This run uses the IHP SG13G2 PDK with a modified .lib file. The gates' delay, capacitance and power values were changed, so the results differ from those of the original IHP SG13G2. The other PDK files (.lef, .gds, wire RC) are unchanged.

<file path="config.mk">
export PLATFORM = ihp-sg13g2
export DESIGN_NAME = score_display_scan
export DESIGN_NICKNAME = d
export VERILOG_FILES = /design/src/rtl/score_display_scan_pkg.sv /design/src/rtl/score_display_scan_bin2bcd_seq.sv /design/src/rtl/score_display_scan.sv
export SDC_FILE = /design/constraint.sdc
export NUM_CORES = 1
export LEC_CHECK = 0
export ABC_AREA = 1
export BUFFER_PORTS_ARGS = -buffer_cell sg13g2_buf_4
export CORE_MARGIN = 35
export CORE_UTILIZATION = 55
export DETAILED_ROUTE_END_ITERATION = 8
export GPL_ROUTABILITY_DRIVEN = 0
export LIB_FILES = /design/modified/sg13g2_stdcell_typ_1p20V_25C.lib
export PLACE_DENSITY_LB_ADDON = 0.1
export SLEW_MARGIN = 20
export SYNTH_ARGS = -nofsm -noshare
export SYNTH_HDL_FRONTEND = slang
export SYNTH_SLANG_ARGS = --single-unit
</file>
<file path="constraint.sdc">
create_clock -name clk -period 2.6 [get_ports clk]
set_input_delay 0.26 -clock clk [delete_from_list [all_inputs] [get_ports clk]]
set_output_delay 0.26 -clock clk [all_outputs]
set_load 0.01 [all_outputs]
</file>
<file path="src/rtl/score_display_scan_pkg.sv">
// Shared definitions for the score display: active-low segment patterns (dp off),
// converter FSM state encodings, default scan divider and a display-range helper.
package score_display_scan_pkg;

  localparam logic [7:0] SEG_0     = 8'hC0;
  localparam logic [7:0] SEG_1     = 8'hF9;
  localparam logic [7:0] SEG_2     = 8'hA4;
  localparam logic [7:0] SEG_3     = 8'hB0;
  localparam logic [7:0] SEG_4     = 8'h99;
  localparam logic [7:0] SEG_5     = 8'h92;
  localparam logic [7:0] SEG_6     = 8'h82;
  localparam logic [7:0] SEG_7     = 8'hF8;
  localparam logic [7:0] SEG_8     = 8'h80;
  localparam logic [7:0] SEG_9     = 8'h90;
  localparam logic [7:0] SEG_BLANK = 8'hFF;

  localparam int DEF_TICK_DIV = 50000;

  typedef enum logic [1:0] {
    ST_IDLE   = 2'd0,
    ST_CONV   = 2'd1,
    ST_COMMIT = 2'd2
  } conv_state_e;

  function automatic logic [7:0] seg_lookup(input logic [3:0] nib);
    logic [7:0] s;
    case (nib)
      4'd0:    s = SEG_0;
      4'd1:    s = SEG_1;
      4'd2:    s = SEG_2;
      4'd3:    s = SEG_3;
      4'd4:    s = SEG_4;
      4'd5:    s = SEG_5;
      4'd6:    s = SEG_6;
      4'd7:    s = SEG_7;
      4'd8:    s = SEG_8;
      4'd9:    s = SEG_9;
      default: s = SEG_BLANK;
    endcase
    return s;
  endfunction

  // Largest value representable on the given number of decimal digits.
  function automatic logic [63:0] max_display(input int digits);
    logic [63:0] v;
    v = 64'd1;
    for (int i = 0; i < digits; i++) v = v * 64'd10;
    return v - 64'd1;
  endfunction

endpackage

</file>
<file path="src/rtl/score_display_scan_bin2bcd_seq.sv">
// Iterative shift-add-3 binary to BCD converter, one bit per cycle for BIN_W cycles after start.
// done marks the final iteration cycle (bcd valid next cycle); start is ignored while busy.
module bin2bcd_seq #(
  parameter int BIN_W      = 14,
  parameter int NUM_DIGITS = 4
) (
  input  logic                    clk,
  input  logic                    rst,
  input  logic                    start,
  input  logic [BIN_W-1:0]        bin,
  output logic                    busy,
  output logic                    done,
  output logic [4*NUM_DIGITS-1:0] bcd
);

  localparam int BCD_W = 4 * NUM_DIGITS;
  localparam int CW    = $clog2(BIN_W + 1);

  logic [BIN_W-1:0] bin_q, bin_d;
  logic [BCD_W-1:0] bcd_q, bcd_d, adj;
  logic [CW-1:0]    cnt_q, cnt_d;
  logic             busy_q, busy_d;

  always_comb begin
    adj = bcd_q;
    for (int i = 0; i < NUM_DIGITS; i++) begin
      if (adj[4*i +: 4] >= 4'd5) adj[4*i +: 4] = adj[4*i +: 4] + 4'd3;
    end

    bin_d  = bin_q;
    bcd_d  = bcd_q;
    cnt_d  = cnt_q;
    busy_d = busy_q;
    if (busy_q) begin
      bin_d = bin_q << 1;
      bcd_d = (adj << 1) | BCD_W'(bin_q[BIN_W-1]);
      cnt_d = cnt_q + CW'(1);
      if (cnt_q == CW'(BIN_W - 1)) busy_d = 1'b0;
    end else if (start) begin
      bin_d  = bin;
      bcd_d  = '0;
      cnt_d  = '0;
      busy_d = 1'b1;
    end
  end

  always_ff @(posedge clk) begin
    if (rst) begin
      bin_q  <= '0;
      bcd_q  <= '0;
      cnt_q  <= '0;
      busy_q <= 1'b0;
    end else begin
      bin_q  <= bin_d;
      bcd_q  <= bcd_d;
      cnt_q  <= cnt_d;
      busy_q <= busy_d;
    end
  end

  assign busy = busy_q;
  assign done = busy_q && (cnt_q == CW'(BIN_W - 1));
  assign bcd  = bcd_q;

endmodule

</file>
<file path="src/rtl/score_display_scan.sv">
// Scanned 7-segment score display: load -> done after BIN_W+1 cycles, loads while busy are dropped,
// digits change atomically after commit. SEG_BLINK_EN adds a blink input that blanks alternate windows.
module score_display_scan
  import score_display_scan_pkg::*;
#(
`ifdef SEG_BLINK_EN
  parameter int BLINK_TICKS = 64,
`endif
  parameter int NUM_DIGITS = 4,
  parameter int BIN_W      = 14,
  parameter int TICK_DIV   = DEF_TICK_DIV,
  parameter int LZB        = 1
) (
  input  logic                  clk,
  input  logic                  rst,
`ifdef SEG_BLINK_EN
  input  logic                  blink,
`endif
  input  logic [BIN_W-1:0]      value,
  input  logic                  load,
  input  logic [NUM_DIGITS-1:0] dp_mask,
  output logic                  busy,
  output logic                  done,
  output logic                  ovf,
  output logic [7:0]            seg,
  output logic [NUM_DIGITS-1:0] an
);

  localparam int          TW      = (TICK_DIV > 1) ? $clog2(TICK_DIV) : 1;
  localparam int          IW      = (NUM_DIGITS > 1) ? $clog2(NUM_DIGITS) : 1;
  localparam int          BCD_W   = 4 * NUM_DIGITS;
  localparam logic [63:0] MAX_VAL = max_display(NUM_DIGITS);

  conv_state_e      state_q, state_d;
  logic             busy_q, busy_d;
  logic             done_q, done_d;
  logic             ovf_q, ovf_d;
  logic             ovf_pend_q, ovf_pend_d;
  logic [BCD_W-1:0] digits_q, digits_d;

  logic             sat;
  logic [BIN_W-1:0] conv_bin;
  logic             conv_start, conv_busy, conv_done;
  logic [BCD_W-1:0] conv_bcd;

  assign sat      = 64'(value) > MAX_VAL;
  assign conv_bin = sat ? MAX_VAL[BIN_W-1:0] : value;

  bin2bcd_seq #(
    .BIN_W      (BIN_W),
    .NUM_DIGITS (NUM_DIGITS)
  ) u_bin2bcd (
    .clk   (clk),
    .rst   (rst),
    .start (conv_start),
    .bin   (conv_bin),
    .busy  (conv_busy),
    .done  (conv_done),
    .bcd   (conv_bcd)
  );

  always_comb begin
    state_d    = state_q;
    busy_d     = busy_q;
    done_d     = 1'b0;
    ovf_d      = ovf_q;
    ovf_pend_d = ovf_pend_q;
    digits_d   = digits_q;
    conv_start = 1'b0;
    case (state_q)
      ST_IDLE: begin
        if (load && !conv_busy) begin
          conv_start = 1'b1;
          state_d    = ST_CONV;
          busy_d     = 1'b1;
          ovf_pend_d = sat;
        end
      end
      ST_CONV: begin
        if (conv_done) begin
          state_d = ST_COMMIT;
          busy_d  = 1'b0;
          done_d  = 1'b1;
        end
      end
      ST_COMMIT: begin
        // Digits land at the end of this cycle so a coinciding tick still sees the old value.
        state_d  = ST_IDLE;
        digits_d = conv_bcd;
        ovf_d    = ovf_pend_q;
      end
      default: state_d = ST_IDLE;
    endcase
  end

  always_ff @(posedge clk) begin
    if (rst) begin
      state_q    <= ST_IDLE;
      busy_q     <= 1'b0;
      done_q     <= 1'b0;
      ovf_q      <= 1'b0;
      ovf_pend_q <= 1'b0;
      digits_q   <= '0;
    end else begin
      state_q    <= state_d;
      busy_q     <= busy_d;
      done_q     <= done_d;
      ovf_q      <= ovf_d;
      ovf_pend_q <= ovf_pend_d;
      digits_q   <= digits_d;
    end
  end

  logic [TW-1:0]         tick_cnt_q, tick_cnt_d;
  logic                  tick;
  logic [IW-1:0]         idx_q, idx_d;
  logic [7:0]            seg_q, seg_d;
  logic [NUM_DIGITS-1:0] an_q, an_d;
  logic                  blink_off;

  assign tick = (tick_cnt_q == TW'(TICK_DIV - 1));

`ifdef SEG_BLINK_EN
  localparam int BKW = (BLINK_TICKS > 1) ? $clog2(BLINK_TICKS) : 1;

  logic [BKW-1:0] blink_cnt_q, blink_cnt_d;
  logic           phase_q, phase_d;

  always_comb begin
    blink_cnt_d = blink_cnt_q;
    phase_d     = phase_q;
    if (tick) begin
      if (blink_cnt_q == BKW'(BLINK_TICKS - 1)) begin
        blink_cnt_d = '0;
        phase_d     = ~phase_q;
      end else begin
        blink_cnt_d = blink_cnt_q + BKW'(1);
      end
    end
  end

  always_ff @(posedge clk) begin
    if (rst) begin
      blink_cnt_q <= '0;
      phase_q     <= 1'b0;
    end else begin
      blink_cnt_q <= blink_cnt_d;
      phase_q     <= phase_d;
    end
  end

  assign blink_off = blink && phase_q;
`else
  assign blink_off = 1'b0;
`endif

  logic [3:0]            dig [NUM_DIGITS];
  logic [NUM_DIGITS-1:0] lead_blank;
  logic [7:0]            cur_lut;
  logic                  slot_blank;

  // Walk from the top digit down; a digit is leading-blank until the first non-zero is seen.
  always_comb begin
    logic seen;
    seen = 1'b0;
    for (int i = NUM_DIGITS - 1; i >= 0; i--) begin
      dig[i]        = digits_q[4*i +: 4];
      seen          = seen | (dig[i] != 4'd0);
      lead_blank[i] = (LZB != 0) && (i != 0) && !seen;
    end
  end

  always_comb begin
    cur_lut    = seg_lookup(dig[idx_q]);
    slot_blank = lead_blank[idx_q] || blink_off;
    tick_cnt_d = tick ? '0 : tick_cnt_q + TW'(1);
    idx_d      = idx_q;
    seg_d      = seg_q;
    an_d       = an_q;
    if (tick) begin
      idx_d = (idx_q == '0) ? IW'(NUM_DIGITS - 1) : idx_q - IW'(1);
      if (slot_blank) begin
        seg_d = SEG_BLANK;
        an_d  = '1;
      end else begin
        seg_d = (cur_lut == SEG_BLANK) ? SEG_BLANK : {~dp_mask[idx_q], cur_lut[6:0]};
        an_d  = ~(NUM_DIGITS'(1) << idx_q);
      end
    end
  end

  always_ff @(posedge clk) begin
    if (rst) begin
      tick_cnt_q <= '0;
      idx_q      <= IW'(NUM_DIGITS - 1);
      seg_q      <= SEG_BLANK;
      an_q       <= '1;
    end else begin
      tick_cnt_q <= tick_cnt_d;
      idx_q      <= idx_d;
      seg_q      <= seg_d;
      an_q       <= an_d;
    end
  end

  assign busy = busy_q;
  assign done = done_q;
  assign ovf  = ovf_q;
  assign seg  = seg_q;
  assign an   = an_q;

endmodule

</file>
<file path="ihp-sg13g2_excerpts/config.mk">
# From ihp-sg13g2/config.mk (excerpt)
# The design's config.mk overrides what is set with ?=.
export DONT_USE_CELLS += \
sg13g2_lgcp_1 \
sg13g2_sighold \
sg13g2_slgcp_1 \
sg13g2_dfrbp_2
export CORE_MARGIN ?= 17.5
export PLACE_DENSITY ?= 0.65
export MIN_ROUTING_LAYER    ?= Metal2
export MAX_ROUTING_LAYER    ?= Metal5
</file>
<file path="ihp-sg13g2_excerpts/tech.lef">
# From ihp-sg13g2/lef/sg13g2_tech.lef (excerpt)
LAYER Metal2
  TYPE ROUTING ;
  DIRECTION VERTICAL ;
  PITCH 0.48 ;
  WIDTH 0.20 ;
END Metal2
LAYER Metal3
  TYPE ROUTING ;
  DIRECTION HORIZONTAL ;
  PITCH 0.42 ;
  WIDTH 0.20 ;
END Metal3
LAYER Metal4
  TYPE ROUTING ;
  DIRECTION VERTICAL ;
  PITCH 0.48 ;
  WIDTH 0.20 ;
END Metal4
LAYER Metal5
  TYPE ROUTING ;
  DIRECTION HORIZONTAL ;
  PITCH 0.42 ;
  WIDTH 0.20 ;
END Metal5
# From ihp-sg13g2/lef/sg13g2_stdcell.lef (excerpt)
SITE CoreSite
  CLASS CORE ;
  SIZE 0.48 BY 3.78 ;
END CoreSite
</file>
<file path="ihp-sg13g2_excerpts/setRC.tcl">
# From ihp-sg13g2/setRC.tcl (excerpt)
# Resistance in kohm and capacitance in pF, per um of wire. Final timing uses extracted values instead.
set_layer_rc -layer Metal2 -resistance 2.53519E-03 -capacitance 1.69121E-04
set_layer_rc -layer Metal3 -resistance 1.54329E-03 -capacitance 1.82832E-04
set_layer_rc -layer Metal4 -resistance 6.31424E-04 -capacitance 1.66454E-04
set_layer_rc -layer Metal5 -resistance 6.84051E-04 -capacitance 8.57431E-05
set_wire_rc -signal -resistance 2.07259E-03 -capacitance 1.73072E-04
set_wire_rc -clock -resistance 2.48603E-03 -capacitance 1.44812E-04
</file>
<file path="ihp-sg13g2_excerpts/modified/cells.lib">
/* modified .lib: these are not the original PDK's values */
/* Excerpt of the modified library that the flow read. It holds, for a selection of cell families,
   the type with the most instances after synthesis of the first run. Some cells of the worst setup
   path after layout of the first run are included. Delay tables are given for some arcs of that
   path, cut to the rows and columns near its slews and loads. The other tables are samples, cut to
   their first index points. Everything else is left out. */
/* /design/modified/sg13g2_stdcell_typ_1p20V_25C.lib (modified) */
library (sg13g2_stdcell_typ_1p20V_25C) {
  delay_model : table_lookup;
  capacitive_load_unit (1,pf);
  leakage_power_unit : "1pW";
  time_unit : "1ns";
  voltage_unit : "1V";
  nom_voltage : 1.2;
  power_lut_template (POWER_7x7ds1) {
    variable_1 : input_transition_time;
    variable_2 : total_output_net_capacitance;
  }
  lu_table_template (TIMING_DELAY_7x7ds1) {
    variable_1 : input_net_transition;
    variable_2 : total_output_net_capacitance;
  }
  power_lut_template (passive_POWER_7x1ds1) {
    variable_1 : input_transition_time;
  }
  cell (sg13g2_a22oi_1) {
    area : 10.8486;
    cell_leakage_power : 120.813;
    pin (Y) {
      direction : "output";
      function : "!((A1*A2)+(B1*B2))";
      timing () {
        related_pin : "A1";
        timing_sense : negative_unate;
        timing_type : combinational;
        cell_rise (TIMING_DELAY_7x7ds1) {
          index_1 ("0.0186, 0.0966, 0.174");
          index_2 ("0.001, 0.0234");
          values ( \
            "0.0794907, 0.272758", \
            "0.120581, 0.321718", \
            "0.145016, 0.362471" \
          );
        }
      }
      internal_power () {
        related_pin : "B2";
        rise_power (POWER_7x7ds1) {
          index_1 ("0.0186, 0.0966, 0.174");
          index_2 ("0.001, 0.0234, 0.039");
          values ( \
            "0.00174652, 0.00191144, 0.00190348", \
            "0.00156779, 0.00175883, 0.00179961", \
            "0.00160316, 0.00174573, 0.00173997" \
          );
        }
      }
    }
    pin (A1) {
      direction : "input";
      capacitance : 0.00344501;
    }
    pin (A2) {
      direction : "input";
      capacitance : 0.00343622;
    }
    pin (B1) {
      direction : "input";
      capacitance : 0.00337204;
    }
    pin (B2) {
      direction : "input";
      capacitance : 0.00334708;
    }
  }
  cell (sg13g2_and2_1) {
    area : 9.072;
    cell_leakage_power : 88.0704;
    pin (X) {
      direction : "output";
      function : "(A*B)";
      timing () {
        related_pin : "A";
        timing_sense : positive_unate;
        timing_type : combinational;
        cell_rise (TIMING_DELAY_7x7ds1) {
          index_1 ("0.0186, 0.0966");
          index_2 ("0.001, 0.0234");
          values ( \
            "0.0649715, 0.13238", \
            "0.0965175, 0.16488" \
          );
        }
      }
    }
    pin (A) {
      direction : "input";
      capacitance : 0.0029748;
    }
    pin (B) {
      direction : "input";
      capacitance : 0.00296726;
    }
  }
  cell (sg13g2_buf_1) {
    area : 7.2576;
    cell_leakage_power : 79.4282;
    pin (X) {
      direction : "output";
      function : "A";
    }
    pin (A) {
      direction : "input";
      capacitance : 0.00255763;
    }
  }
  cell (sg13g2_buf_2) {
    area : 9.072;
    pin (X) {
      direction : "output";
      function : "A";
      timing () {
        related_pin : "A";
        timing_sense : positive_unate;
        timing_type : combinational;
        cell_fall (TIMING_DELAY_7x7ds1) {
          index_1 ("0.0186, 0.0966, 0.174");
          index_2 ("0.001, 0.0468, 0.078");
          values ( \
            "0.0506696, 0.101731, 0.130896", \
            "0.0807828, 0.132924, 0.162159", \
            "0.100581, 0.154303, 0.183665" \
          );
        }
      }
    }
    pin (A) {
      direction : "input";
      capacitance : 0.00295976;
    }
  }
  cell (sg13g2_dfrbpq_1) {
    area : 48.9888;
    cell_leakage_power : 367.572;
    pin (Q) {
      direction : "output";
      function : "IQ";
      timing () {
        related_pin : "CLK";
        timing_sense : non_unate;
        timing_type : rising_edge;
        cell_rise (TIMING_DELAY_7x7ds1) {
          index_1 ("0.0186, 0.0966");
          index_2 ("0.001, 0.0234");
          values ( \
            "0.2204, 0.312394", \
            "0.273375, 0.36618" \
          );
        }
      }
    }
    pin (CLK) {
      direction : "input";
      capacitance : 0.00268659;
      internal_power () {
        rise_power (passive_POWER_7x1ds1) {
          index_1 ("0.0186, 0.0966");
          values ( \
            "0.0106049, 0.0102341" \
          );
        }
      }
    }
    pin (D) {
      direction : "input";
      capacitance : 0.00137703;
    }
    pin (RESET_B) {
      direction : "input";
      capacitance : 0.00493406;
    }
    ff (IQ,IQN) {
      clear : "RESET_B'";
      clocked_on : "CLK";
      next_state : "D";
    }
  }
  cell (sg13g2_inv_1) {
    area : 5.4432;
    cell_leakage_power : 42.8422;
    pin (Y) {
      direction : "output";
      function : "!(A)";
      timing () {
        related_pin : "A";
        timing_sense : negative_unate;
        timing_type : combinational;
        cell_rise (TIMING_DELAY_7x7ds1) {
          index_1 ("0.0186, 0.0966, 0.174");
          index_2 ("0.001, 0.0234, 0.039");
          values ( \
            "0.0193308, 0.0798031, 0.120449", \
            "0.0374434, 0.119736, 0.162001", \
            "0.0464917, 0.151368, 0.198563" \
          );
        }
      }
    }
    pin (A) {
      direction : "input";
      capacitance : 0.00286745;
    }
  }
  cell (sg13g2_nand2_1) {
    area : 7.2576;
    cell_leakage_power : 96.6823;
    pin (Y) {
      direction : "output";
      function : "!(A*B)";
    }
    pin (A) {
      direction : "input";
      capacitance : 0.0026262;
    }
    pin (B) {
      direction : "input";
      capacitance : 0.00271009;
    }
  }
  cell (sg13g2_nand3_1) {
    area : 9.072;
    pin (Y) {
      direction : "output";
      function : "!(A*B*C)";
      timing () {
        related_pin : "A";
        timing_sense : negative_unate;
        timing_type : combinational;
        cell_fall (TIMING_DELAY_7x7ds1) {
          index_1 ("0.0966, 0.174");
          index_2 ("0.001, 0.0234, 0.039");
          values ( \
            "0.108296, 0.338646, 0.484651", \
            "0.133588, 0.393633, 0.542527" \
          );
        }
      }
      timing () {
        related_pin : "C";
        timing_sense : negative_unate;
        timing_type : combinational;
        cell_fall (TIMING_DELAY_7x7ds1) {
          index_1 ("0.174, 0.3294");
          index_2 ("0.001, 0.0234, 0.039");
          values ( \
            "0.155827, 0.390285, 0.537954", \
            "0.192268, 0.460869, 0.617044" \
          );
        }
      }
    }
    pin (A) {
      direction : "input";
      capacitance : 0.00262059;
    }
    pin (B) {
      direction : "input";
      capacitance : 0.00273864;
    }
    pin (C) {
      direction : "input";
      capacitance : 0.00271104;
    }
  }
  cell (sg13g2_nor2_1) {
    area : 7.2576;
    cell_leakage_power : 80.4358;
    pin (Y) {
      direction : "output";
      function : "!(A+B)";
      timing () {
        related_pin : "B";
        timing_sense : negative_unate;
        timing_type : combinational;
        cell_fall (TIMING_DELAY_7x7ds1) {
          index_1 ("0.0186, 0.0966");
          index_2 ("0.001, 0.0234, 0.039");
          values ( \
            "0.0236938, 0.0796398, 0.116868", \
            "0.0466522, 0.129363, 0.169766" \
          );
        }
      }
      internal_power () {
        related_pin : "B";
        rise_power (POWER_7x7ds1) {
          index_1 ("0.0186, 0.0966, 0.174");
          index_2 ("0.001, 0.0234");
          values ( \
            "0.00208262, 0.00247215", \
            "0.00200484, 0.002236", \
            "0.00214851, 0.00221537" \
          );
        }
      }
    }
    pin (A) {
      direction : "input";
      capacitance : 0.00370963;
    }
    pin (B) {
      direction : "input";
      capacitance : 0.00356125;
    }
  }
  cell (sg13g2_nor2_2) {
    area : 10.8864;
    pin (Y) {
      direction : "output";
      function : "!(A+B)";
      timing () {
        related_pin : "B";
        timing_sense : negative_unate;
        timing_type : combinational;
        cell_rise (TIMING_DELAY_7x7ds1) {
          index_1 ("0.0186, 0.0966, 0.174");
          index_2 ("0.001, 0.0234");
          values ( \
            "0.0335458, 0.107263", \
            "0.0557117, 0.143901", \
            "0.0671177, 0.174542" \
          );
        }
      }
    }
    pin (A) {
      direction : "input";
      capacitance : 0.00708005;
    }
    pin (B) {
      direction : "input";
      capacitance : 0.00683727;
    }
  }
  cell (sg13g2_nor3_2) {
    area : 16.3296;
    pin (Y) {
      direction : "output";
      function : "!(A+B+C)";
      timing () {
        related_pin : "C";
        timing_sense : negative_unate;
        timing_type : combinational;
        cell_rise (TIMING_DELAY_7x7ds1) {
          index_1 ("0.0186, 0.0966, 0.174, 0.3294");
          index_2 ("0.001, 0.0468");
          values ( \
            "0.0500017, 0.273808", \
            "0.0750896, 0.305466", \
            "0.0904944, 0.338524", \
            "0.111659, 0.402633" \
          );
        }
      }
    }
    pin (A) {
      direction : "input";
      capacitance : 0.00702682;
    }
    pin (B) {
      direction : "input";
      capacitance : 0.0070172;
    }
    pin (C) {
      direction : "input";
      capacitance : 0.00679766;
    }
  }
  cell (sg13g2_o21ai_1) {
    area : 9.072;
    cell_leakage_power : 74.7176;
    pin (Y) {
      direction : "output";
      function : "!((A1+A2)*B1)";
      timing () {
        related_pin : "A1";
        timing_sense : negative_unate;
        timing_type : combinational;
        cell_rise (TIMING_DELAY_7x7ds1) {
          index_1 ("0.0186, 0.0966");
          index_2 ("0.001, 0.0234");
          values ( \
            "0.0949149, 0.31755", \
            "0.135395, 0.363565" \
          );
        }
      }
    }
    pin (A1) {
      direction : "input";
      capacitance : 0.00374242;
    }
    pin (A2) {
      direction : "input";
      capacitance : 0.00370807;
    }
    pin (B1) {
      direction : "input";
      capacitance : 0.00356269;
    }
  }
  cell (sg13g2_or3_1) {
    area : 12.7008;
    cell_leakage_power : 95.0999;
    pin (X) {
      direction : "output";
      function : "(A+B+C)";
      timing () {
        related_pin : "A";
        timing_sense : positive_unate;
        timing_type : combinational;
        cell_rise (TIMING_DELAY_7x7ds1) {
          index_1 ("0.0186, 0.0966, 0.174");
          index_2 ("0.001, 0.0234");
          values ( \
            "0.0664931, 0.136163", \
            "0.108605, 0.178681", \
            "0.137236, 0.208437" \
          );
        }
      }
    }
    pin (A) {
      direction : "input";
      capacitance : 0.00241263;
    }
    pin (B) {
      direction : "input";
      capacitance : 0.0023507;
    }
    pin (C) {
      direction : "input";
      capacitance : 0.00223486;
    }
  }
  cell (sg13g2_tiehi) {
    area : 7.2576;
    cell_leakage_power : 34.259;
    pin (L_HI) {
      direction : "output";
      function : "1";
    }
  }
  cell (sg13g2_xor2_1) {
    area : 14.5152;
    cell_leakage_power : 168.183;
    pin (X) {
      direction : "output";
      function : "(A^B)";
      timing () {
        related_pin : "A";
        timing_sense : non_unate;
        timing_type : combinational;
        cell_rise (TIMING_DELAY_7x7ds1) {
          index_1 ("0.0186, 0.0966");
          index_2 ("0.001, 0.0234");
          values ( \
            "0.0822167, 0.266934", \
            "0.122275, 0.313274" \
          );
        }
      }
    }
    pin (A) {
      direction : "input";
      capacitance : 0.00700923;
    }
    pin (B) {
      direction : "input";
      capacitance : 0.00626544;
    }
  }
}
</file>
Results with the modified .lib:
## Word level (Yosys, flattened, before mapping)

Memory sizes are Yosys's and may differ from the RTL's.
Cells that the tools add are included.

| storage, ports and cells | value |
|---|---|
| flip-flop bits (word level) | 87 |
| ROM bits | 112 |
| input bits | 21 |
| output and inout bits | 15 |
| word-level logic and storage cells | 98 |
| memories kept | 1 |

Memories:

| memory | words | width | rd ports | clocked after memory_dff | wr ports | line | RTL |
|---|---|---|---|---|---|---|---|
| (no name shown) | 16 | 7 | 1 | 0 | 0 | score_display_scan_pkg.sv:27 | `case (nib)` |

| cells by class | value |
|---|---|
| add/sub/neg operators | 7 |
| order comparisons | 7 |
| equality and inequality tests | 7 |
| shifts and indexed selects | 1 |
| mux-type cells | 34 |
| bitwise gates (word level) | 7 |
| reduce and logical (&&, ||, !) cells | 19 |

Operator list:

| kind | count |
|---|---|
| $mux W14 | 3 |
| $mux W16 | 2 |
| $mux W4 | 8 |
| $add A16 B1 Y16 const B | 1 |
| $eq A16 B16 Y1 const B | 1 |
| $ge A4 B3 Y1 const B | 4 |
| $mux W8 | 2 |
| $or A16 B1 Y16 | 1 |
| $gt A14 B14 Y1 const B | 1 |
| $add A4 B2 Y4 const B | 3 |
| $reduce_bool A4 Y1 | 3 |
| $mux W1 | 10 |
| $bmux W4 S2 | 1 |
| $eq A8 B8 Y1 const B | 1 |
| $mux W2 | 3 |
| $reduce_or A2 Y1 | 3 |
| $add A4 B1 Y4 const B | 1 |
| $bmux W1 S2 | 2 |
| $eq A4 B4 Y1 const B | 1 |
| $logic_not A1 Y1 | 4 |
| $logic_not A2 Y1 | 2 |
| $ne A2 B2 Y1 const B | 2 |
| $not A4 Y4 | 1 |
| $pmux W2 S2 | 1 |
| 16 further kinds | 21 |

## Depth between registers and ports, before layout

Gate-level depths: netlist of the first run.
An unclocked memory read counts as a cell.

| depth | value |
|---|---|
| word-level depth | 8 |
| mapped depth | 12 |
| gate-level depth less buffers | 11 |

## Cells and area by module

From an unflattened synthesis of the first run, not the netlist that was laid out.

| second synthesis, totals | value |
|---|---|
| cell total of the unflattened synthesis | 550 |
| area total of the unflattened synthesis | 8088.8 um^2 |

Modules (own cells, without submodules):

| module | times used | cells each | area each (um^2) | seq. area each (um^2) |
|---|---|---|---|---|
| score_display_scan | 1 | 322 | 4714.9 | 2547.4 |
| bin2bcd_seq | 1 | 228 | 3374.0 | 1714.6 |

## Worst setup path before layout of the first run

OpenSTA, ideal clock, no wires.

| path | value |
|---|---|
| path type | reg2reg |
| start point | register tick_cnt_q[0] |
| end point | register tick_cnt_q[15] |
| setup time | 185 ps |
| data arrival time | 1870 ps |
| required time | 2415 ps |
| path slack | 546 ps |
| cell stages (with the launch flop) | 11 |
| path buffers | 0 |
| clock period less this slack | 2054 ps |
| path through | dfrbpq_1 -> nand2_2 -> nor3_2 -> nand3_1 -> nor3_2 -> nand3_1 -> nor3_2 -> nand3_1 -> nor2_2 -> nor2_1 -> nor3_1 |

| on the way | value |
|---|---|
| cells in the longest elaborated chain, start to end | 2 |

RTL lines:

| what | line | RTL |
|---|---|---|
| start, declared | score_display_scan.sv:114 | `logic [TW-1:0] tick_cnt_q, tick_cnt_d;` |
| start signal, assigned | score_display_scan.sv:199 | `tick_cnt_q <= tick_cnt_d;` |
| parallel branches: the longest is 2 deep, another holds $add A16 B1 Y16 | - |  |

Parallel ways; which one is timed is not known.
A chain may end at the register's enable or synchronous reset.

## Worst setup path in the final report of the first run

Same ends and word-level chain as after synthesis.

## Cells and area after synthesis of the first run, for the excerpt's cell types

Instances and area:

| cell type | count | area of all instances (um^2) |
|---|---|---|
| nor2_1 | 115 | 834.6 |
| inv_1 | 99 | 538.9 |
| dfrbpq_1 | 87 | 4262.0 |
| a22oi_1 | 53 | 575.0 |
| buf_1 | 21 | 152.4 |
| nand2_1 | 16 | 116.1 |
| nand3_1 | 8 | 72.6 |
| xor2_1 | 4 | 58.1 |
| nor3_2 | 3 | 49.0 |
| and2_1 | 2 | 18.1 |
| or3_1 | 1 | 12.7 |
| nor2_2 | 1 | 10.9 |
| o21ai_1 | 1 | 9.1 |
| tiehi | 1 | 7.3 |
| other types (10) | 115 | 1083.2 |
| all cells | 527 | 7799.9 |

## Worst setup path after layout of the first run, arc by arc

Loads are pin plus wire capacitance. Wire resistance can move a delay away from a plain table lookup.

| launch | value |
|---|---|
| path type | reg2reg |
| launch clock arrival | 0.2816 ns |

Arc by arc:

| cell type | timing arc | edges | wire delay to the input (ns) | slew at the input (ns) | load (pF) | cell delay (ns) | arrival at the output (ns) |
|---|---|---|---|---|---|---|---|
| dfrbpq_1 | CLK to Q | rise to rise | 0.0000 | 0.0264 | 0.0145 | 0.2812 | 0.5627 |
| nand2_2 | B to Y | rise to fall | 0.0001 | 0.0949 | 0.0160 | 0.1459 | 0.7087 |
| nor3_2 | C to Y | fall to rise | 0.0002 | 0.1015 | 0.0243 | 0.1936 | 0.9025 |
| nand3_1 | B to Y | rise to fall | 0.0002 | 0.2015 | 0.0078 | 0.2337 | 1.1364 |
| buf_1 | A to X | fall to fall | 0.0001 | 0.1628 | 0.0143 | 0.1134 | 1.2500 |
| nor3_2 | C to Y | fall to rise | 0.0002 | 0.0462 | 0.0161 | 0.1334 | 1.3836 |
| nand3_1 | A to Y | rise to fall | 0.0002 | 0.1442 | 0.0167 | 0.2978 | 1.6817 |
| nor3_2 | C to Y | fall to rise | 0.0001 | 0.2677 | 0.0168 | 0.1973 | 1.8791 |
| nand3_1 | C to Y | rise to fall | 0.0002 | 0.1784 | 0.0034 | 0.1820 | 2.0613 |
| buf_2 | A to X | fall to fall | 0.0000 | 0.1028 | 0.0184 | 0.1020 | 2.1634 |
| nor2_2 | B to Y | fall to rise | 0.0003 | 0.0348 | 0.0094 | 0.0668 | 2.2305 |
| nor2_1 | B to Y | rise to fall | 0.0001 | 0.0630 | 0.0042 | 0.0470 | 2.2775 |
| nor3_1 | C to Y | fall to rise | 0.0000 | 0.0357 | 0.0018 | 0.0725 | 2.3501 |

| at the end point | value |
|---|---|
| data arrival time | 2.3501 ns |
| required time | 2.7023 ns |
| path slack | 0.3522 ns |

Results with the modified .lib:
==> results of run 1 <==
## cell usage after synthesis (all sizes together) (2+ instances only)
cell	instances
a21oi	41
a22oi	53
and2	2
buf	21
dfrbpq	87
inv	99
nand2	17
nand3	8
nand3b	2
nand4	2
nor2	116
nor2b	13
nor3	46
nor4	10
xor2	4
## path summary, 6_finish.rpt
path	slack, ps	cells past startpoint	endpoint	from
worst max register to register	350	12	tick_cnt_q[15]	tick_cnt_q[0]
worst min register to register	400	1	tick_cnt_q[0]	tick_cnt_q[0]
worst min-delay path	180	3	u_bin2bcd.bin_q[0]	value[0]
worst max-delay path	350	12	tick_cnt_q[15]	tick_cnt_q[0]
## logic make-up after synthesis
kind of cell | after synthesis | share of synthesized area, %
AOI/OAI and AO/OA | 95 | 12.3
xor gates and xnor gates | 4 | 0.744
buffers and inverters | 120 | 8.86
DFF | 87 | 54.6
other | 1 | 0.0930
and+or+nand+nor | 220 | 23.4
## layer usage
metal   share of wire, %  vias to the layer above
Metal5                 0                        -
Metal4               3.2                        0
Metal3                44                       74
Metal2                53                     1526
Metal1                 -                     2014
## flip-flops by register name, summed over array words and instances (netlist names), 2 cells and up
signal	count
digits_q	16
an	4
idx_q	2
u_bin2bcd.bin_q	14
u_bin2bcd.cnt_q	4
tick_cnt_q	16
seg	8
u_bin2bcd.bcd	16
state_q	2
## power breakdown
part           total [mW]  internal, mW  switching [mW]
Clock               0.682         0.341           0.341
Combinational       0.125        0.0328          0.0918
Sequential           1.76          1.74          0.0113
Total                2.56          2.12           0.444
## worst reg2reg max path, stage by stage (launching register included)
cell and delay, ps:
sg13g2_dfrbpq_1 280, sg13g2_nand2_2 150, sg13g2_nor3_2 190, sg13g2_nand3_1 230
sg13g2_buf_1 110, sg13g2_nor3_2 130, sg13g2_nand3_1 300, sg13g2_nor3_2 200
sg13g2_nand3_1 180, sg13g2_buf_2 100, sg13g2_nor2_2 70, sg13g2_nor2_1 50
sg13g2_nor3_1 70
## stage by stage
step           cells  setup slack, ps
3_3_place_gp     655              390
4_1_cts          681              204
2_1_floorplan    613              546
3_5_place_dp     655              225
5_1_grt          683             79.3
6_report         683              352
## cell type report
type                    count  area [µm²]
repair buffers             65         728
inverters                  99         539
tie cells                  87         631
multi-input cells         319        2840
clock inverters             9        49.0
flip-flops and latches     87        4260
fillers                   666        4060
clock buffers              17         392
==> results.json, run 1 <==
{
  "clk-insertion-delay-late_ps": 280,
  "num_vias": 3614,
  "cts.reportedPaths.clkPinSlew_ps": 30,
  "ioPinCount": 36,
  "grt_usage_pct": 4.97,
  "hold_buffers": 0,
  "remaining_drc_errors": 0,
  "worst_hold_path_type": "in -> reg",
  "placed_cell_area_mm2": 0.00898,
  "yosysWarnings": 1,
  "global_route.usage.metal2_pct": 12.2,
  "global_route_overflow": 0,
  "worst-setup-path-type": "reg -> reg",
  "via_per_inst": 5.29,
  "crit_buf_inv": 2,
  "layout.cells.most_common": "sg13g2_nor2_1",
  "syn_area_per_cell_um2": 14.8,
  "die_y_um": 189,
  "core_mm2": 0.0135,
  "detail_route.iter0.violations": 205,
  "io_buffer_count": 35,
  "worstPathMaxFanout": 5,
  "clock_skew_after_layout_ps": 3.06,
  "grt_util_metal4_pct": 0,
  "htree_levels": 4,
  "yosys_register_bits": 87,
  "hold_violations": 0,
  "rows": 30,
  "wire_length_of_the_first_global_routing_pass_mm": 21.6,
  "netlist_area_mm2": 0.00780,
  "critical-path-slowest-cell": "sg13g2_nand3_1",
  "worstSetupStartpointType": "flip-flop",
  "num-nets-final": 697,
  "setup_tns_ps": 0,
  "min_period_over_period_pct": 86.5,
  "yosys.area.top_type": "sg13g2_dfrbpq_1",
  "min_period_ps": 2250,
  "cts_tree": "built",
  "grt_max_degree": 17,
  "number_of_sinks_driven_by_the_clock_tree": 87,
  "detailed_place_hpwl_mm": 10.4,
  "max-clock-path-buffers": 2,
  "critical_path.cell_chain": "nand2_2, nor3_2, nand3_1, buf_1, nor3_2, nand3_1, nor3_2, nand3_1, buf_2, nor2_2, nor2_1, nor3_1",
  "metal3_wirelength_mm": 5.76,
  "worst_path_dominant_cell_family": "simple AND/OR/NAND/NOR gates",
  "layout.cells.most_common_list": "sg13g2_nor2_1 (115), sg13g2_inv_1 (108), sg13g2_dfrbpq_1 (87), sg13g2_tiehi (87), sg13g2_a22oi_1 (53)",
  "rsz0062_at_grt": "no",
  "global_route.usage.metal3_pct": 8.11,
  "die_width_um": 189,
  "run_status": "finished, violations left",
  "max_freq_mhz": 445,
  "final_layout_size_suffix_gt1_share_pct": 8.49,
  "failed_checks": "fanout limit",
  "max-slew-margin-rel_pct": 85.6,
  "first_global_vias": 3712,
  "netlist_instances": 527,
  "fin_total_pwr_mw": 2.56,
  "worst_ep_required_time_ps": 2700,
  "cellLeakagePower_nw": 196,
  "grt_most_used_layer": "Metal2",
  "fin_worst_hold_slack_ps": 185,
  "max_cap_viol_count": 0,
  "design.die.area_mm2": 0.0358,
  "synth_top_area_share_pct": 54.6,
  "synth_cell_types": 24,
  "worst_setup_path_end_kind": "flip-flop",
  "drt-metal2-wl_mm": 6.89,
  "max_fanout_violation_count": 1,
  "final_antenna_net_count": 0,
  "tapCellCount": 0,
  "seq_area_frac_synth_pct": 54.6,
  "detailedRoute.firstPassIterationCount": 5,
  "cts_buffers": 17,
  "final_cell_area_mm2": 0.00944,
  "area_delta_synth_final_pct": 21.0,
  "postCtsSetupRepairBufs": 0,
  "timing.critical_path.arrival_ps": 2350,
  "timing_worst_slew_pin_value_ps": 362,
  "grt_antenna_before_repair": 0,
  "finalSetupViolations": 0,
  "floorplan.initialDensity_pct": 57.8,
  "final_core_utilization_pct": 69.9,
  "drt-total-wl_mm": 13.1,
  "n_antenna_cell": 0,
  "wire_per_inst_um": 19.1,
  "wl_metal4_um": 423,
  "vdd_ir_drop_max_mv": 2.94,
  "power.density_cell_area_mw_per_mm2": 271,
  "post_cts_resized": 0,
  "synthTopCellsByArea": "sg13g2_dfrbpq_1 (55%), sg13g2_nor2_1 (11%), sg13g2_a22oi_1 (7.4%)",
  "slowest_delay_ps": 300,
  "final-max-slew-violation-count": 0,
  "synth_flop_type": "sg13g2_dfrbpq_1",
  "clk_root_buffer_cell": "sg13g2_buf_4"
}
Note: power is estimated with default switching activity, not from simulation.
==> run 2: changes to the inputs <==
- SETUP_SLACK_MARGIN: unset -> 0.4
Results with the modified .lib:
==> run 2 against run 1 <==
Compared with the run above:
- the run still ends with fanout limit unresolved
- flip-flop and latch count unchanged
- core utilization grew 0.52 points
- sequential share of layout area decreased by 0.34 points
- via count grew 1.2%
- hold slack about the same
- maximum frequency rose by 11%
- sequential power hardly changed
- clock skew shrank 0.50 ps
- cell area is 0.75% higher
==> results.json, run 2 (synthesis results as in run 1) <==
{
  "run_status": "finished, violations left",
  "failed_checks": "fanout limit",
  "hold_buffers": 0,
  "slowest_delay_ps": 280,
  "final_antenna_net_count": 0,
  "max-slew-margin-rel_pct": 87.4,
  "worst_setup_path_end_kind": "flip-flop",
  "worstPathMaxFanout": 4,
  "wire_length_of_the_first_global_routing_pass_mm": 21.7,
  "final_cell_area_mm2": 0.00951,
  "worst_ep_required_time_ps": 2700,
  "drt-metal2-wl_mm": 7.05,
  "metal3_wirelength_mm": 5.83,
  "detailed_place_hpwl_mm": 10.4,
  "placed_cell_area_mm2": 0.00898,
  "layout.cells.most_common_list": "sg13g2_nor2_1 (114), sg13g2_inv_1 (108), sg13g2_dfrbpq_1 (87), sg13g2_tiehi (87), sg13g2_a22oi_1 (53)",
  "power.density_cell_area_mw_per_mm2": 269,
  "r2r_start": "tick_cnt_q[0]",
  "final_critical_path_setup_slack_ps": 573,
  "worst_path_dominant_cell_family": "simple AND/OR/NAND/NOR gates",
  "worstSetupStartpointType": "flip-flop",
  "num-fill-cells": 659,
  "rows": 30,
  "worst-setup-path-type": "reg -> reg",
  "area_delta_synth_final_pct": 21.9,
  "crit_buf_inv": 3,
  "hold_violations": 0,
  "wl_metal4_um": 300,
  "grt_usage_pct": 4.99,
  "first_global_vias": 3716,
  "detailedRoute.firstPassIterationCount": 5,
  "design.die.area_mm2": 0.0358,
  "grt_max_degree": 17,
  "die_width_um": 189,
  "die_y_um": 189,
  "rsz0062_at_grt": "no",
  "crit_cells": 13,
  "critical-path-slowest-cell": "sg13g2_dfrbpq_1",
  "min_period_ps": 2030,
  "fin_total_pwr_mw": 2.56,
  "pre_cts_ws_ps": 225,
  "timing_worst_slew_pin_value_ps": 315,
  "setup_tns_ps": 0,
  "via_per_inst": 5.28,
  "r2r_cells": 13,
  "cp-startpoint": "tick_cnt_q[0]",
  "worst_hold_path_type": "in -> reg",
  "clk_root_buffer_cell": "sg13g2_buf_4",
  "floorplan.initialDensity_pct": 57.8,
  "drt-total-wl_mm": 13.2,
  "cts_tree": "built",
  "finalSetupViolations": 0,
  "max_fanout_violation_count": 1,
  "max_cap_viol_count": 0,
  "cts_buffers": 17,
  "ioPinCount": 36,
  "grt_antenna_before_repair": 0,
  "num-nets-final": 706,
  "critical_path.cell_chain": "nand2_2, nor3_2, nand3_1, buf_1, nor3_2, nand3_1, buf_1, nor3_2, nand3_1, buf_2, nor2_2, nor2_1, nor3_1",
  "layout.cells.most_common": "sg13g2_nor2_1",
  "n_antenna_cell": 0,
  "max_freq_mhz": 493,
  "top_layer_used": "Metal4",
  "remaining_drc_errors": 0,
  "detail_route.iter0.violations": 206,
  "min_period_over_period_pct": 78.0,
  "worst_setup_path_endpoint": "tick_cnt_q[15]",
  "max-clock-path-buffers": 2,
  "number_of_sinks_driven_by_the_clock_tree": 87,
  "reg2reg_slack_ps": 570,
  "core_mm2": 0.0135,
  "clock_skew_after_layout_ps": 2.56,
  "htree_levels": 4,
  "wire_per_inst_um": 19.0,
  "num_vias": 3657,
  "worst_r2r_endpoint": "tick_cnt_q[15]",
  "global_route_overflow": 0,
  "final_layout_size_suffix_gt1_share_pct": 8.67,
  "tapCellCount": 0,
  "clk-insertion-delay-late_ps": 280,
  "cts.reportedPaths.clkPinSlew_ps": 30,
  "timing.critical_path.arrival_ps": 2130,
  "vdd_ir_drop_max_mv": 2.99,
  "cellLeakagePower_nw": 195,
  "final-max-slew-violation-count": 0,
  "io_buffer_count": 35
}
-- run 2: repair_timing --
item	in CTS	in global routing
resized for setup	0	1
pin swaps	3	3
setup buffers	3	8
setup endpoints to repair	3	10
-- run 2: tightest hold or removal path: stages --
cell           delay, ps
sg13g2_buf_4          50
sg13g2_nor2_1         60
sg13g2_nor4_1         50
-- run 2: layer usage --
layer	GRT usage, %	vias up
Metal3	8.12	60
Metal1	-	2028
Metal2	12.2	1569
Metal4	0	0
Metal5	0	-
-- run 2: worst min path at each step --
stage                       start                  to  slack [ps]  cells past startpoint
CTS                      value[0]  u_bin2bcd.bin_q[0]         180                      3
floorplan           tick_cnt_q[0]       tick_cnt_q[0]         370                      1
global placement    tick_cnt_q[0]       tick_cnt_q[0]         380                      1
detailed placement  tick_cnt_q[0]       tick_cnt_q[0]         390                      1
global route             value[0]  u_bin2bcd.bin_q[0]         200                      3
finish                   value[0]  u_bin2bcd.bin_q[0]         190                      3
-- run 2: area by class of cell --
| type | count | area [µm²] | share of cell area (%) |
|---|---|---|---|
| inverters | 99 | 539 | 5.66 |
| tie cells | 87 | 631 | 6.64 |
| repair buffers | 74 | 795 | 8.35 |
| multi-input cells | 319 | 2840 | 29.9 |
| clock inverters | 9 | 49.0 | 0.515 |
| clock buffers | 17 | 392 | 4.12 |
| flip-flops and latches | 87 | 4260 | 44.8 |
-- run 2: stage by stage --
stage	hold WS, ps	utilization [%]	instances
after global placement	381	66.6	655
after floorplan	369	-	613
after global routing	196	70.5	692
after detailed placement	394	66.6	655
after CTS	175	70.0	684
final	185	70.5	692
-- run 2: where the power goes --
part	switching [mW]	internal, mW
clock network	0.340	0.341
logic	0.0917	0.0328
registers	0.0113	1.74
==> run 3: changes to the inputs <==
- ABC_AREA: 1 -> 0
- clock period: 2.6 -> 1.9 ns (I/O delays scaled with it)
Results with the modified .lib:
==> run 3 against run 2 <==
Compared with the run above:
- the run still ends with fanout limit unresolved
- clock power increased by 46%
- cell count up 1.4%
- core utilization increased by 2.2 points
- cell area up 8.7%
- via count rose by 7.1%
- area after synthesis grew 4.6%
- critical path depth shrank 6
- first-iteration DRC count up 1.5%
- wire length is 11% higher
- combinational power rose by 37%
- non-clock buffer count grew 46
==> results.json, run 3 <==
{
  "design.die.area_mm2": 0.0368,
  "setup_tns_ps": 0,
  "cellLeakagePower_nw": 201,
  "drt-metal2-wl_mm": 8.60,
  "detail_route.iter0.violations": 209,
  "timing_worst_slew_pin_value_ps": 344,
  "via_per_inst": 5.58,
  "rows": 31,
  "synthTopCellsByArea": "sg13g2_dfrbpq_1 (52%), sg13g2_nand2_1 (7.0%), sg13g2_a21oi_1 (6.3%)",
  "worst-setup-path-type": "reg -> reg",
  "final_layout_size_suffix_gt1_share_pct": 16.8,
  "fin_cells": 702,
  "cts.reportedPaths.clkPinSlew_ps": 30,
  "die_width_um": 192,
  "number_of_sinks_driven_by_the_clock_tree": 87,
  "power.density_cell_area_mw_per_mm2": 345,
  "metal3_wirelength_mm": 5.70,
  "yosys.area.top_type": "sg13g2_dfrbpq_1",
  "area_delta_synth_final_pct": 26.7,
  "clk_root_buffer_cell": "sg13g2_buf_4",
  "ioPinCount": 36,
  "seq_area_frac_synth_pct": 52.2,
  "htree_levels": 4,
  "min_period_over_period_pct": 80.1,
  "remaining_drc_errors": 0,
  "worst_hold_startpoint": "value[0]",
  "vdd_ir_drop_max_mv": 7.65,
  "detailedRoute.firstPassIterationCount": 7,
  "hold_violations": 0,
  "syn_area_per_cell_um2": 16.2,
  "final-max-slew-violation-count": 0,
  "failed_checks": "fanout limit",
  "worst_setup_path_end_kind": "flip-flop",
  "worst_hold_path_type": "in -> reg",
  "max-slew-margin-rel_pct": 86.3,
  "max_freq_mhz": 657,
  "io_buffer_count": 35,
  "rsz0062_at_grt": "yes",
  "final_antenna_net_count": 0,
  "yosysWarnings": 1,
  "max_cap_viol_count": 0,
  "cts_buffers": 17,
  "grt_antenna_before_repair": 0,
  "fin_total_pwr_mw": 3.57,
  "r2r_cells": 7,
  "global_route_overflow": 0,
  "grt_usage_pct": 5.20,
  "netlist_top_cells_count": "sg13g2_dfrbpq_1 (87), sg13g2_nand2_1 (79), sg13g2_nor2_1 (63)",
  "reg2reg_slack_ps": 380,
  "yosysMostFrequentCell": "sg13g2_dfrbpq_1",
  "layout.cells.most_common_list": "sg13g2_tiehi (87), sg13g2_nand2_1 (79), sg13g2_buf_1 (71)",
  "n_antenna_cell": 0,
  "finalSetupViolations": 0,
  "cts_tree": "built",
  "max-clock-path-buffers": 2,
  "wire_length_of_the_first_global_routing_pass_mm": 22.8,
  "wl_metal4_um": 316,
  "placed_cells": 623,
  "r2r_start": "digits_q[5]",
  "drt-total-wl_mm": 14.6,
  "synth_cell_types": 33,
  "run_status": "finished, violations left",
  "netlist_area_mm2": 0.00816,
  "layout.cells.most_common": "sg13g2_tiehi",
  "timing.critical_path.arrival_ps": 1610,
  "die_y_um": 192,
  "synth_flop_type": "sg13g2_dfrbpq_1",
  "timing.hold.worst_path_depth": 3,
  "worst_hold_end": "u_bin2bcd.bin_q[0]",
  "yosys_register_bits": 87,
  "floorplan.initialDensity_pct": 57.4,
  "tapCellCount": 0,
  "core_mm2": 0.0142,
  "worst_r2r_endpoint": "seg[4]",
  "max_fanout_violation_count": 1,
  "hold_buffers": 0,
  "clk-insertion-delay-late_ps": 290,
  "min_period_ps": 1520,
  "netlist_instances": 503,
  "first_global_vias": 3784,
  "wire_per_inst_um": 20.8,
  "worstSetupStartpointType": "flip-flop",
  "num_vias": 3916,
  "synth_top_area_share_pct": 52.2,
  "grt_max_degree": 17,
  "worstPathMaxFanout": 3,
  "clock_skew_after_layout_ps": 4.12,
  "num-nets-final": 710,
  "worst_ep_required_time_ps": 1990,
  "detailed_place_hpwl_mm": 10.5
}
==> run 3: changes by cell type in the layout (fill, tap and decap cells not counted), sizes merged, moves of 11 or more <==
cell / previous run / this run
nand2: 17 / 79
o21ai: 1 / 37
nor3: 46 / 9
nor2: 116 / 63
a21oi: 41 / 58
buf: 91 / 143
xnor2: 0 / 11
a22oi: 53 / 18
inv: 108 / 22
==> run 3: final cells by class <==
class	instances	area, µm²
clock buffer	23	435
clock inverter	9	49.0
fill	668	3890
inverter	13	70.8
multi-input combinational	363	3600
sequential	87	4300
tie	87	631
timing repair buffer	120	1260
==> run 3: power by group <==
group | total [mW] | switching [mW] | internal (mW)
registers | 2.40 | 0.0167 | 2.39
logic | 0.171 | 0.116 | 0.0544
clock network | 0.993 | 0.500 | 0.493
==> run 3: worst max path at each step <==
stage,from,end,slack (ps),cells after the start
floorplan,tick_cnt_q[0],tick_cnt_q[14],390,6
detailed placement,idx_q[0],seg[0],200,6
global route,tick_cnt_q[14],idx_q[0],290,9
global placement,idx_q[0],seg[0],250,6
finish,digits_q[5],seg[4],380,7
CTS,idx_q[0],seg[3],390,6
==> run 3: worst max-delay path: stages, from the launching register on <==
cell and delay [ps]:
sg13g2_dfrbpq_1 280, sg13g2_nor4_2 210, sg13g2_nand3_1 230, sg13g2_a21oi_2 230
sg13g2_buf_1 100, sg13g2_buf_1 90, sg13g2_nor4_1 70, sg13g2_o21ai_1 120
==> run 3: through the flow <==
step	setup slack, ps	cell area (µm²)	hold slack, ps	util, %
after floorplan	390	8790	348	-
after CTS	387	9970	105	70.0
after global placement	252	9280	395	65.2
after detailed placement	196	9280	405	65.2
final	379	10300	120	72.7
after global routing	291	10300	127	72.7
==> run 3: logic make-up after synthesis <==
group	synth area share [%]
flops	52.2
buf+inv	4.89
simple gates	22.7
other cells	0.0889
mux	3.22
compound gates	13.3
xor+xnor	3.56
==> run 3: timing repair <==
item	CTS	global route
endpoints found under the hold margin	0	0
setup endpoints to repair	37	47
setup buffers	17	30
resized for setup	18	34
pin swaps	10	28
==> run 3: per-layer routing <==
layer / up-vias / GRT usage, % / share of wire (%)
Metal3: 79 / 7.64 / 39
Metal4: 2 / 0.0476 / 2.2
Metal2: 1742 / 13.8 / 59
Metal1: 2093 / - / -
Metal5: - / 0 / 0.014
